## config.mk

```make
export PLATFORM = asap7
export DESIGN_NAME = alarm_ctrl
export DESIGN_NICKNAME = d
export VERILOG_FILES = /design/src/rtl/alarm_ctrl.sv
export SDC_FILE = /design/constraint.sdc
export NUM_CORES = 1
export LEC_CHECK = 0
export ABC_CLOCK_PERIOD_IN_PS = 280
export BUFFER_PORTS_ARGS = -buffer_cell BUFx2_ASAP7_75t_R
export CAP_MARGIN = 20
export CORE_ASPECT_RATIO = 1.4
export CORE_MARGIN = 1.2
export CORE_UTILIZATION = 45
export CORNER = BC
export CTS_BUF_LIST = BUFx4_ASAP7_75t_R BUFx8_ASAP7_75t_R
export CTS_CLUSTER_SIZE = 16
export DETAILED_ROUTE_END_ITERATION = 6
export PLACE_DENSITY_LB_ADDON = 0.3
export SYNTH_ARGS = -nofsm -noshare
export SYNTH_HDL_FRONTEND = slang
export SYNTH_SLANG_ARGS = --single-unit
export TNS_END_PERCENT = 10
```

## constraint.sdc

```tcl
# times in ps, capacitances in fF
create_clock -name CLK -period 280 [get_ports CLK]
set_clock_uncertainty 20 [all_clocks]
set_input_delay 42 -clock CLK [delete_from_list [all_inputs] [get_ports CLK]]
set_output_delay 42 -clock CLK [all_outputs]
set_load 2 [all_outputs]
```

## src/rtl/alarm_ctrl.sv

```systemverilog
// alarm_ctrl: alarm stage for the 24-hour clock.
// Holds a user-set HH:MM alarm, detects the match against the running time, and rings the
// beeper. While ringing, the alarm supports snooze and stops by itself after a set time.
// It also exports the alarm digits and blink enables so the top level can show the alarm while
// it is being set.
//
// Ports:
//   CLK, RST           clock; synchronous active-low reset
//   en1hz, sig2hz      1 Hz one-cycle tick; 2 Hz square wave for blink and beep
//   hour10..sec1       current time, BCD
//   almset             enter set mode / advance field
//   almadj             increment field / snooze
//   almoff             toggle armed / stop ring
//   alm_hour10..min1   alarm time, BCD
//   almdisp            high while the alarm is being set
//   houron, minon      digit display enables (blink on the field under edit)
//   armed, buzz        armed indicator, beeper drive
//
// Optional feature macro: ALARM_SNOOZE_LIMIT_EN limits snoozes to SNOOZE_MAX per alarm event.
module alarm_ctrl #(
  parameter int unsigned RING_SEC   = 60,
  parameter int unsigned SNOOZE_SEC = 300,
  parameter int unsigned SNOOZE_MAX = 3
) (
  input  logic       CLK,
  input  logic       RST,
  input  logic       en1hz,
  input  logic       sig2hz,
  input  logic [1:0] hour10,
  input  logic [3:0] hour1,
  input  logic [2:0] min10,
  input  logic [3:0] min1,
  input  logic [2:0] sec10,
  input  logic [3:0] sec1,
  input  logic       almset,
  input  logic       almadj,
  input  logic       almoff,
  output logic [1:0] alm_hour10,
  output logic [3:0] alm_hour1,
  output logic [2:0] alm_min10,
  output logic [3:0] alm_min1,
  output logic       almdisp,
  output logic       houron,
  output logic       minon,
  output logic       armed,
  output logic       buzz
);

  localparam logic [8:0] RingLim   = RING_SEC[8:0];
  localparam logic [8:0] SnoozeLim = SNOOZE_SEC[8:0];

  typedef enum logic [2:0] {StNormal, StSetHour, StSetMin, StRing, StSnooze} state_e;

  state_e     state_q, state_d;
  logic [1:0] ah10_q, ah10_d;
  logic [3:0] ah1_q, ah1_d;
  logic [2:0] am10_q, am10_d;
  logic [3:0] am1_q, am1_d;
  logic       armed_q, armed_d;
  logic       match_q, match_d;
  logic [8:0] sec_cnt_q, sec_cnt_d;
  logic [8:0] sec_cnt_inc;
  logic       match_rise;
  logic       snooze_ok;

`ifdef ALARM_SNOOZE_LIMIT_EN
  localparam logic [7:0] SnzMax = SNOOZE_MAX[7:0];
  logic [7:0] snz_cnt_q, snz_cnt_d;
`else
  logic unused_snooze_max;
  assign unused_snooze_max = ^SNOOZE_MAX;
`endif

  always_comb begin
    match_d     = ({hour10, hour1, min10, min1} == {ah10_q, ah1_q, am10_q, am1_q}) &&
                  (sec10 == 3'd0) && (sec1 == 4'd0);
    // Only the first cycle of a match may trigger, so stopping during :00 does not re-ring.
    match_rise  = match_d & ~match_q;
    sec_cnt_inc = sec_cnt_q + 9'd1;
    state_d     = state_q;
    ah10_d      = ah10_q;
    ah1_d       = ah1_q;
    am10_d      = am10_q;
    am1_d       = am1_q;
    armed_d     = armed_q;
    sec_cnt_d   = sec_cnt_q;
`ifdef ALARM_SNOOZE_LIMIT_EN
    snz_cnt_d   = snz_cnt_q;
    snooze_ok   = (snz_cnt_q != SnzMax);
`else
    snooze_ok   = 1'b1;
`endif

    unique case (state_q)
      StNormal: begin
        if (almoff) begin
          armed_d = ~armed_q;
        end else if (almset) begin
          state_d = StSetHour;
        end else if (armed_q && match_rise) begin
          state_d = StRing;
        end
      end
      StSetHour: begin
        if (almset) begin
          state_d = StSetMin;
        end else if (almadj) begin
          if (ah10_q == 2'd2 && ah1_q == 4'd3) begin
            ah10_d = 2'd0;
            ah1_d  = 4'd0;
          end else if (ah1_q == 4'd9) begin
            ah10_d = ah10_q + 2'd1;
            ah1_d  = 4'd0;
          end else begin
            ah1_d = ah1_q + 4'd1;
          end
        end
      end
      StSetMin: begin
        if (almset) begin
          state_d = StNormal;
          armed_d = 1'b1;
        end else if (almadj) begin
          if (am1_q == 4'd9) begin
            am1_d  = 4'd0;
            am10_d = (am10_q == 3'd5) ? 3'd0 : am10_q + 3'd1;
          end else begin
            am1_d = am1_q + 4'd1;
          end
        end
      end
      StRing: begin
        if (almoff) begin
          state_d = StNormal;
        end else if (almadj && snooze_ok) begin
          state_d = StSnooze;
        end else if (en1hz) begin
          if (sec_cnt_inc == RingLim) state_d = StNormal;
          else                        sec_cnt_d = sec_cnt_inc;
        end
      end
      StSnooze: begin
        if (almoff) begin
          state_d = StNormal;
        end else if (en1hz) begin
          if (sec_cnt_inc == SnoozeLim) state_d = StRing;
          else                          sec_cnt_d = sec_cnt_inc;
        end
      end
      default: state_d = StNormal;
    endcase

    // One shared seconds counter: every state change restarts it.
    if (state_d != state_q) sec_cnt_d = '0;

`ifdef ALARM_SNOOZE_LIMIT_EN
    if (state_q == StRing && state_d == StSnooze) snz_cnt_d = snz_cnt_q + 8'd1;
    if (state_q != StNormal && state_d == StNormal) snz_cnt_d = '0;
`endif
  end

  always_ff @(posedge CLK) begin
    if (!RST) begin
      state_q   <= StNormal;
      ah10_q    <= '0;
      ah1_q     <= '0;
      am10_q    <= '0;
      am1_q     <= '0;
      armed_q   <= 1'b0;
      match_q   <= 1'b0;
      sec_cnt_q <= '0;
`ifdef ALARM_SNOOZE_LIMIT_EN
      snz_cnt_q <= '0;
`endif
    end else begin
      state_q   <= state_d;
      ah10_q    <= ah10_d;
      ah1_q     <= ah1_d;
      am10_q    <= am10_d;
      am1_q     <= am1_d;
      armed_q   <= armed_d;
      match_q   <= match_d;
      sec_cnt_q <= sec_cnt_d;
`ifdef ALARM_SNOOZE_LIMIT_EN
      snz_cnt_q <= snz_cnt_d;
`endif
    end
  end

  assign alm_hour10 = ah10_q;
  assign alm_hour1  = ah1_q;
  assign alm_min10  = am10_q;
  assign alm_min1   = am1_q;
  assign armed      = armed_q;
  assign almdisp    = (state_q == StSetHour) || (state_q == StSetMin);
  assign houron     = (state_q != StSetHour) || sig2hz;
  assign minon      = (state_q != StSetMin) || sig2hz;
  assign buzz       = (state_q == StRing) && sig2hz;

endmodule

```

==> results.md, run 1 <==
* Core area at 57.7 sq um
* Post-synth top cells: 29 x INVx1, 27 x DFFHQNx1, 15 x OA21x2, 15 x XOR2x2, 14 x AND4x1
* Final period util at 0.962
* DR vias at about 2200
* Port bufs at 44
* DRT M2 WL at 196 um
* Final #Nets at between 300 and 400
* WHS Endpoint: alm_min1[0]$_SDFFE_PN0P_
* Count leader, synth: INVx1
* Final core area utilization at 0.594
* Synth area leader: DFFHQNx1
* Hold_sp: RST
* Die Wd at 8.96 um
* Top cell type's share of synthesized area at 0.290
* CP arrival at 283 ps
* Antenna cells at 0
* Flip-flop and latch count after synthesis at 27
* Gr usage total at 0.0669
* Setup crit end kind: register
* Reg2reg setup slack at around 11 ps
* Primary FF master, synth: DFFHQNx1
* Worst Tran Pin Value at 55.1 ps
* Status: finished clean
* M3 WL at 289 um
* Peak supply drop at approximately 2.7 mV
* Ports at 45
* DR DRC count at 0
* Largest net degree at the start of global routing at 17
* Starting Density at 0.470
* Fin crit period at around 270 ps
* Maxcap violations at 0
* Worst EP required at roughly 290 ps
* Clock sink count at 27
* Setup TNS at 0 ps
* Cell Pwr Density at 7840 nW/um^2
* Worst Hold Path Cells at 2
* YS warnings at 1
* Largest cells by area after synthesis: DFFHQNx1 29%, XOR2x2 8.9%, OA21x2 5.6%
* Detailed Place HPWL at 473 um
* Post-CTS setup buffers at 0
* Post-cts gate resize count at 0
* Reg-to-reg startpoint: alm_hour1[3]$_SDFFE_PN0P_
* Final Total Pwr at 0.000269 W
* DIE AREA at between 100 and 150 sq um
* Gpl congestion at roughly 0.6
* CTS tree: done
* Num CTS Buffers at 3
* Clock slew seen by the registers of the worst setup and hold paths at ~23 ps
* Reg2reg end: sec_cnt_q[6]$_SDFFE_PP0P_
* Drt total wl at between 500 and 600 um
* Vias/cell at 6.27
* Worst Reg-to-Reg Cells at 7
* M4 wire length at ~43 um
* Grt total ovfl at 0
* Share of cells above drive strength 1 at 0.465
* Slew HR at 0.828
* RSZ-0062 raised after global routing: no
* Sequential cell area fraction in the yosys report at 0.290
* Detailed-router iteration count before antenna repair at 2
* Setup ws final at approximately 11 ps
* CTS max path bufs at 2
* # hold bufs at CTS at 0
* Cells after synthesis at 221
* Finished Cell Area at ~34 sq um
* Crit path kind: register to register
* Worst-Skew Late Latency at roughly 42 ps
* CTS root buf: BUFx4
* Fmax at roughly 3700 MHz
* Die height at 11.6 um
* Setup violations, final at 0
* Row Count at 33
* Lkg Pwr at 24.0 nW
* Antenna Nets Post-Route at 0
* Post-synthesis cell area at ~27 sq um
* Initial DRC Count at 25
* Vias in the first global route at 2132
* Dpl ws at roughly 1.1 ps
* First-pass GRT wire length at between 900 and 1000 um
* Distinct cells, synth at 31
* Slew Limit Fails at 0
* Final Hold Vio Count at 0
* Syn Area/Cell at between 0.1 and 0.15 sq um
* Hold Crit Class: primary input to register
* Syn_nets at around 250
* Crit path max fanout at 9
* Routed WL per cell at around 1.6 um
* H-tree levels at 1
* Area growth, synth to finish at 26.4%
* CP Launch Type: register
* Post-DP Area at 33.9 sq um
* Synth async-reset ratio at 0
[state kept, by name (all words and copies together) (netlist names)]
signal / flops
alm_min10: 3
sec_cnt_q: 9
alm_hour10: 2
alm_hour1: 4
armed: 1
alm_min1: 4
state_q: 3
match_q: 1
[worst max path at each step]
stage | to | startpoint | slack [ps]
after CTS | sec_cnt_q[6]$_SDFFE_PP0P_ | alm_hour1[3]$_SDFFE_PN0P_ | 10
final | sec_cnt_q[6]$_SDFFE_PP0P_ | alm_hour1[3]$_SDFFE_PN0P_ | 11
after floorplan | sec_cnt_q[1]$_SDFFE_PP0P_ | alm_hour1[0]$_SDFFE_PN0P_ | 9
after global placement | sec_cnt_q[1]$_SDFFE_PP0P_ | hour1[3] | 4
after detailed placement | sec_cnt_q[1]$_SDFFE_PP0P_ | hour1[3] | 1
after global routing | sec_cnt_q[6]$_SDFFE_PP0P_ | alm_hour1[3]$_SDFFE_PN0P_ | 3
[through the flow]
step / hold slack [ps] / cells
after floorplan: 19.1 / 221
after global placement: 20.7 / 350
after detailed placement: 20.6 / 350
after CTS: 4.22 / 354
after global routing: 4.88 / 354
final: 3.72 / 354
[area by class of cell]
| cell class | count | area (sq um) |
|---|---|---|
| Clock buffer | 3 | 0.306 |
| Clock inverter | 1 | 0.0875 |
| Fill cell | 331 | 23.4 |
| Inverter | 29 | 1.27 |
| Multi-Input combinational cell | 161 | 17.6 |
| Sequential cell | 27 | 7.87 |
| Tap cell | 66 | 1.92 |
| Timing Repair Buffer | 67 | 5.22 |
[routing by layer]
| layer | share of wire | vias to the layer above | GRT usage |
|---|---|---|---|
| M3 | 0.52 | 110 | 0.147 |
| M7 | 0 | - | 0 |
| M6 | 0 | 0 | 0 |
| M2 | 0.35 | 1164 | 0.125 |
| M1 | - | 919 | - |
| M4 | 0.077 | 25 | 0.0242 |
| M5 | 0.052 | 0 | 0.0260 |
[worst max-delay path: stages (launching register included)]
cell and delay (ps):
DFFHQNx1 48, XOR2x2 29, AND4x1 22, AND4x1 25, AND5x1 36, OR3x1 16, AND5x2 38, AND4x2 28
[report_power, final]
| part | total [W] | internal [W] | switching (W) |
|---|---|---|---|
| Combinational | 0.0000446 | 0.0000234 | 0.0000212 |
| Clock | 0.0000767 | 0.0000284 | 0.0000483 |
| Sequential | 0.000148 | 0.000146 | 0.00000186 |
[cells by family (layout without fill, tap and decap cells)]
family / count (synthesis) / after routing / share of synthesized area
and+or+nand+nor: 106 / 106 / 0.389
buffers and inverters: 33 / 100 / 0.0602
AOI/OAI and AO/OA: 32 / 32 / 0.125
DFF: 27 / 27 / 0.290
xor gates and xnor gates: 23 / 23 / 0.136
[layout by cell type (no fill, tap or decap), types with 2 or more instances in the layout]
cell type   n
AND2x2      8
AND3x1     13
AND3x2      5
AND4x1     14
AND4x2      3
AND5x1      2
AO21x1      8
AOI21x1     2
BUFx2      44
BUFx3      23
BUFx4       3
DFFHQNx1   27
INVx1      29
NAND2x1    13
NAND3x1     3
NOR2x1      9
OA21x2     15
OAI21x1     3
OR2x2       4
OR3x1      13
OR4x1       8
OR5x1       7
XNOR2x2     8
XOR2x2     15
(Power assumes the default switching activity.)
==> run 2: changes to the inputs <==
- BUFFER_PORTS_ARGS: -buffer_cell BUFx2_ASAP7_75t_R -> unset
- DONT_BUFFER_PORTS: unset -> 1
==> run 2 against run 1 <==
Compared with the run above:
- clock power grew 2.7%
- largest power group unchanged
- largest cell class unchanged
- highest routed layer unchanged
- non-clock buffer count is 44 lower
- power is 3.1% lower
- worst setup slack gained 2.8 ps
==> results.md, run 2 (synthesis results as in run 1) <==
* Status: finished clean
* CTS max path bufs at 2
* Gpl congestion at 0.547
* Area of the multi-input gates at roughly 18 sq um
* RSZ-0062 raised after global routing: no
* Worst-Skew Late Latency at 42 ps
* Commonest non-fill, non-tap cell in the layout: INVx1
* Placed instance count at between 300 and 400
* CTS tree: done
* Largest stage delay, worst path at approximately 47 ps
* First-pass GRT wire length at 894 um
* Antenna Nets Post-Route at 0
* Peak supply drop at ~2.6 mV
* Row Count at 33
* Die height at 11.6 um
* Starting Density at 0.470
* Post-cts gate resize count at 0
* Die Wd at 8.96 um
* CP Launch Type: register
* Vias/cell at a little under 7
* Fmax at roughly 3800 MHz
* Largest net degree at the start of global routing at 17
* Detailed Place HPWL at between 400 and 500 um
* Final period util at 0.952
* Drt total wl at between 500 and 600 um
* Antenna cells at 0
* DIE AREA at 104 sq um
* Crit-path cells: OR3x1 > OR5x1 > OR3x1 > NAND3x1 > OR3x1 > AND5x2 > AND4x2
* Filler cells at ~330
* Initial DRC Count at 40
* Layout Cells excl Fill at between 300 and 400
* Fin crit period at 266 ps
* Routed WL per cell at between 1.5 and 2 um
* Clock sink count at 27
* Register area at about 8 sq um
* Port bufs at 0
* Commonest cells after routing, fill and taps aside: 29 x INVx1, 27 x DFFHQNx1, 20 x BUFx3
* Cell Pwr Density at 8400 nW/um^2
* Worst Tran Pin Value at about 49 ps
* Slew Limit Fails at 0
* Worst EP required at 297 ps
* Setup TNS at 0 ps
* Maxcap violations at 0
* Setup violations, final at 0
* Clock slew seen by the registers of the worst setup and hold paths at roughly 23 ps
* CTS root buf: BUFx4
* CP arrival at between 200 and 300 ps
* Final Hold Vio Count at 0
* DR vias at 2098
* Top reg by flops: sec_cnt_q
* Ports at 45
* Final #Nets at around 270
* Share of cells above drive strength 1 at 0.369
* Top delay family on crit path: simple AND/OR/NAND/NOR gates
* Detailed-router iteration count before antenna repair at 4
* Most frequent CP cell: OR3x1
* CP bufs+invs at 0
* Crit path max fanout at 9
* Grt total ovfl at 0
* Gr usage total at 0.0666
* Setup crit end kind: register
* Crit-path slowest cell: DFFHQNx1
* Crit path kind: register to register
* Max FFs per register at 9
* Lkg Pwr at 21.3 nW
* Slew HR at 0.846
* Reg2reg setup slack at approximately 14 ps
* DR DRC count at 0
* Core area at just under 60 sq um
* Hold Crit Class: primary input to register
* Vias in the first global route at 2035
* Num CTS Buffers at 3
* Area growth, synth to finish at 14.5%
* H-tree levels at 1
[run 2: cell types whose count changed in the layout (fill, tap and decap cells not counted)]
cell	delta
BUFx2	-41
BUFx3	-3
[run 2: area by class of cell]
class                           count  area share
Sequential cell                    27       0.254
Clock buffer                        3     0.00986
Timing Repair Buffer               23      0.0634
Multi-Input combinational cell    161       0.568
Tap cell                           66      0.0620
Clock inverter                      1     0.00282
Inverter                           29      0.0408
[run 2: layer usage]
metal  global-route usage  wire length [um]  up-vias
M7                      0                 0        -
M6                      0                 0        0
M5                 0.0236                30        0
M4                 0.0351                63       30
M3                  0.139               283      129
M2                  0.126               187     1108
M1                      -                 -      831
[run 2: worst register-to-register path, stage delays in order, from the launching register on]
cell      delay [ps]
DFFHQNx1          47
OR3x1             26
OR5x1             40
OR3x1             26
NAND3x1           19
OR3x1             17
AND5x2            38
AND4x2            29
[run 2: worst paths after layout]
| path | startpoint | endpoint | depth (start not counted) |
|---|---|---|---|
| max | sec_cnt_q[1]$_SDFFE_PP0P_ | sec_cnt_q[1]$_SDFFE_PP0P_ | 7 |
| max reg2reg | sec_cnt_q[1]$_SDFFE_PP0P_ | sec_cnt_q[1]$_SDFFE_PP0P_ | 7 |
| min | RST | sec_cnt_q[8]$_SDFFE_PP0P_ | 2 |
| min reg2reg | armed$_SDFFE_PN0P_ | armed$_SDFFE_PN0P_ | 1 |
[run 2: where the power goes]
group          switching, W  total [W]  internal, W
Combinational     0.0000184  0.0000350    0.0000166
Sequential      0.000000980   0.000147     0.000146
Clock             0.0000503  0.0000788    0.0000285
[run 2: stage by stage]
stage / area (sq um) / power (W) / setup slack [ps] / util / hold slack, ps
6_report: 31.1 / 0.000261 / 13.6 / 0.538 / 0.0872
5_1_grt: 31.1 / 0.000266 / 8.26 / 0.538 / 0.628
4_1_cts: 31.1 / 0.000261 / 13.9 / 0.538 / 0.218
3_5_place_dp: 30.4 / 0.000186 / 10.7 / 0.527 / 21.0
3_3_place_gp: 30.4 / 0.000186 / 12.2 / 0.527 / 20.3
2_1_floorplan: 27.1 / 0.000182 / 9.01 / - / 19.1
[run 2: timing repair]
action	CTS	global route
hold endpoints to repair	18	0
hold buffers	3	0
setup buffers	0	0
==> run 3: changes to the inputs <==
--- a/config.mk
+++ b/config.mk
@@ -17,2 +17,3 @@
 export DONT_BUFFER_PORTS = 1
+export HOLD_SLACK_MARGIN = 2.0
 export PLACE_DENSITY_LB_ADDON = 0.3
==> constraint.sdc (replaced) <==
# times in ps, capacitances in fF
create_clock -name CLK -period 280 [get_ports CLK]
set_clock_uncertainty 20 [all_clocks]
set_input_delay 0 -clock CLK [delete_from_list [all_inputs] [get_ports CLK]]
set_output_delay 0 -clock CLK [all_outputs]
set_load 2 [all_outputs]
==> run 3 against run 2 <==
Compared with the run above:
- clock power decreased by 5.6%
- worst setup slack got worse by 3.1 ps
- cell count increased by 14%
- critical path depth increased by 1
- highest routed layer unchanged
- largest cell class unchanged
- fmax decreased by 1.2%
- count of clock-buffer cells in the layout unchanged
- sequential power about the same
- cell area increased by 10%
- power increased by 2.4%
==> results.md, run 3 (synthesis results as in run 1) <==
* Reg2reg setup slack at 10 ps
* Setup TNS at 0 ps
* Crit path kind: register to register
* Filler cells at 314
* Port bufs at 0
* Setup crit end kind: register
* Fin crit period at 270 ps
* Worst EP required at 294 ps
* Num CTS Buffers at 3
* Share of cells above drive strength 1 at 0.463
* Lkg Pwr at between 20 and 25 nW
* Status: finished clean
* Dpl ws at 9.56 ps
* CTS root buf: BUFx4
* Setup ws final at 10.5 ps
* Switching share of total power at 0.262
* Worst Reg-to-Reg Cells at 8
* CTS tree: done
* Gr usage total at 0.0730
* DR DRC count at 0
* Core area at roughly 58 sq um
* Placed instance count at roughly 300
* DR vias at around 2200
* Hold Crit Class: primary input to register
* Reg-to-reg startpoint: alm_min1[0]$_SDFFE_PN0P_
* Commonest non-fill, non-tap cell in the layout: BUFx2
* Top delay family on crit path: simple AND/OR/NAND/NOR gates
* Clock Power Share at 0.278
* Drt total wl at 597 um
* Worst Hold Path Cells at 7
* Slew HR at 0.852
* WHS Endpoint: sec_cnt_q[6]$_SDFFE_PP0P_
* Final #Nets at ~320
* Int Pwr at 0.000197 W
* Initial DRC Count at 36
* Area growth, synth to finish at 25.9%
* Fmax at between 3000 and 4000 MHz
* Grt total ovfl at 0
* Layout Cells excl Fill at 353
* CP arrival at around 280 ps
* Largest net degree at the start of global routing at 16
* Detailed-router iteration count before antenna repair at 3
* Clock sink count at 27
* Largest stage delay, worst path at roughly 44 ps
* Crit-path slowest cell: DFFHQNx1
* Peak supply drop at ~2.5 mV
* Detailed Place HPWL at approximately 450 um
* Slew Limit Fails at 0
* Die height at between 10 and 15 um
* Vias/cell at around 6.4
* CTS max path bufs at 2
* Worst-Skew Late Latency at 42 ps
* Net Switching at 0.0000701 W
* Final Total Pwr at around 0.00027 W
* Gpl congestion at around 0.55
* RSZ-0062 raised after global routing: no
* Antenna cells at 0
* Most frequent CP cell: AND4x1
* Commonest cells after routing, fill and taps aside: 46 x BUFx2, 29 x INVx1, 27 x DFFHQNx1
* H-tree levels at 1
* Cell Pwr Density at 7820 nW/um^2
* Reg2reg end: sec_cnt_q[1]$_SDFFE_PP0P_
* Clock slew seen by the registers of the worst setup and hold paths at about 23 ps
* Crit path from: alm_min1[0]$_SDFFE_PN0P_
* Top reg by flops: sec_cnt_q
* Starting Density at 0.470
* Worst Tran Pin Value at about 47 ps
* Die Wd at between 8 and 9 um
* Final period util at 0.963
* Max FFs per register at 9
* First-pass GRT wire length at 1000 um
* Vias in the first global route at around 2300
* Crit path max fanout at 9
* DIE AREA at roughly 100 sq um
* Comb pwr share at 0.171
* Final Hold Vio Count at 0
* Routed WL per cell at ~1.7 um
* Post-DP Area at slightly above 30 sq um
* Setup violations, final at 0
* CP Launch Type: register
* CP bufs+invs at 1
* Row Count at 33
* Sequential share of power at 0.550
* Hold_sp: en1hz
* Ports at 45
* Post-cts gate resize count at 0
* Finished Cell Area at roughly 34 sq um
* Antenna Nets Post-Route at 0
* Maxcap violations at 0
* Crit-path cells: XOR2x2 > AND4x1 > AND4x1 > BUFx2 > AND5x1 > OR3x1 > AND5x2 > AND4x2
[run 3: cell types whose count changed in the layout (fill, tap and decap cells not counted), sizes merged]
cell	delta
BUF	+43
[run 3: routing by layer]
layer / GRT usage / vias up / wire [um]
M1: - / 917 / -
M6: 0 / 0 / 0
M7: 0 / - / 0
M4: 0.0339 / 24 / 68
M5: 0.0216 / 0 / 24
M3: 0.159 / 151 / 311
M2: 0.138 / 1157 / 193
[run 3: repair_timing]
item                                   4_1_cts  5_1_grt
endpoints found under the hold margin       30        0
setup buffers                                0        1
setup endpoints to repair                    0        3
hold buffers                                46        0
[run 3: how the worst max path moves through the flow]
stage	to	cells after the start	slack [ps]
finish	sec_cnt_q[1]$_SDFFE_PP0P_	8	10
global route	sec_cnt_q[1]$_SDFFE_PP0P_	8	3
CTS	sec_cnt_q[1]$_SDFFE_PP0P_	8	6
detailed placement	sec_cnt_q[6]$_SDFFE_PP0P_	7	10
global placement	sec_cnt_q[6]$_SDFFE_PP0P_	7	12
floorplan	sec_cnt_q[1]$_SDFFE_PP0P_	7	9
[run 3: worst register-to-register path, delay by kind of cell (launching register included)]
family                 cells  stage delay, ps
XOR/XNOR                   1              28
buffers and inverters      1              15
flip-flops                 1              44
AND/OR/NAND/NOR            6             155
[run 3: final cells by class]
class	count	area, sq um	share of cell area
clock buffer	3	0.306	0.00896
clock inverter	1	0.0583	0.00171
inverter	29	1.27	0.0371
multi-input combinational	161	17.6	0.516
sequential	27	7.87	0.230
tap	66	1.92	0.0563
timing repair buffer	66	5.10	0.149
[run 3: metrics by stage]
step,utilization,hold slack (ps)
final,0.592,4.72
after CTS,0.590,2.67
after global placement,0.526,-19.1
after floorplan,-,-20.5
after detailed placement,0.526,-19.1
after global routing,0.592,5.39
[run 3: power by group through the flow]
stage	clock network [W]	registers (W)	logic, W
CTS	0.0000743	0.000147	0.0000456
floorplan	0	0.000153	0.0000286
detailed placement	0	0.000153	0.0000323
finish	0.0000744	0.000147	0.0000458
global route	0.0000789	0.000147	0.0000477
global placement	0	0.000153	0.0000323
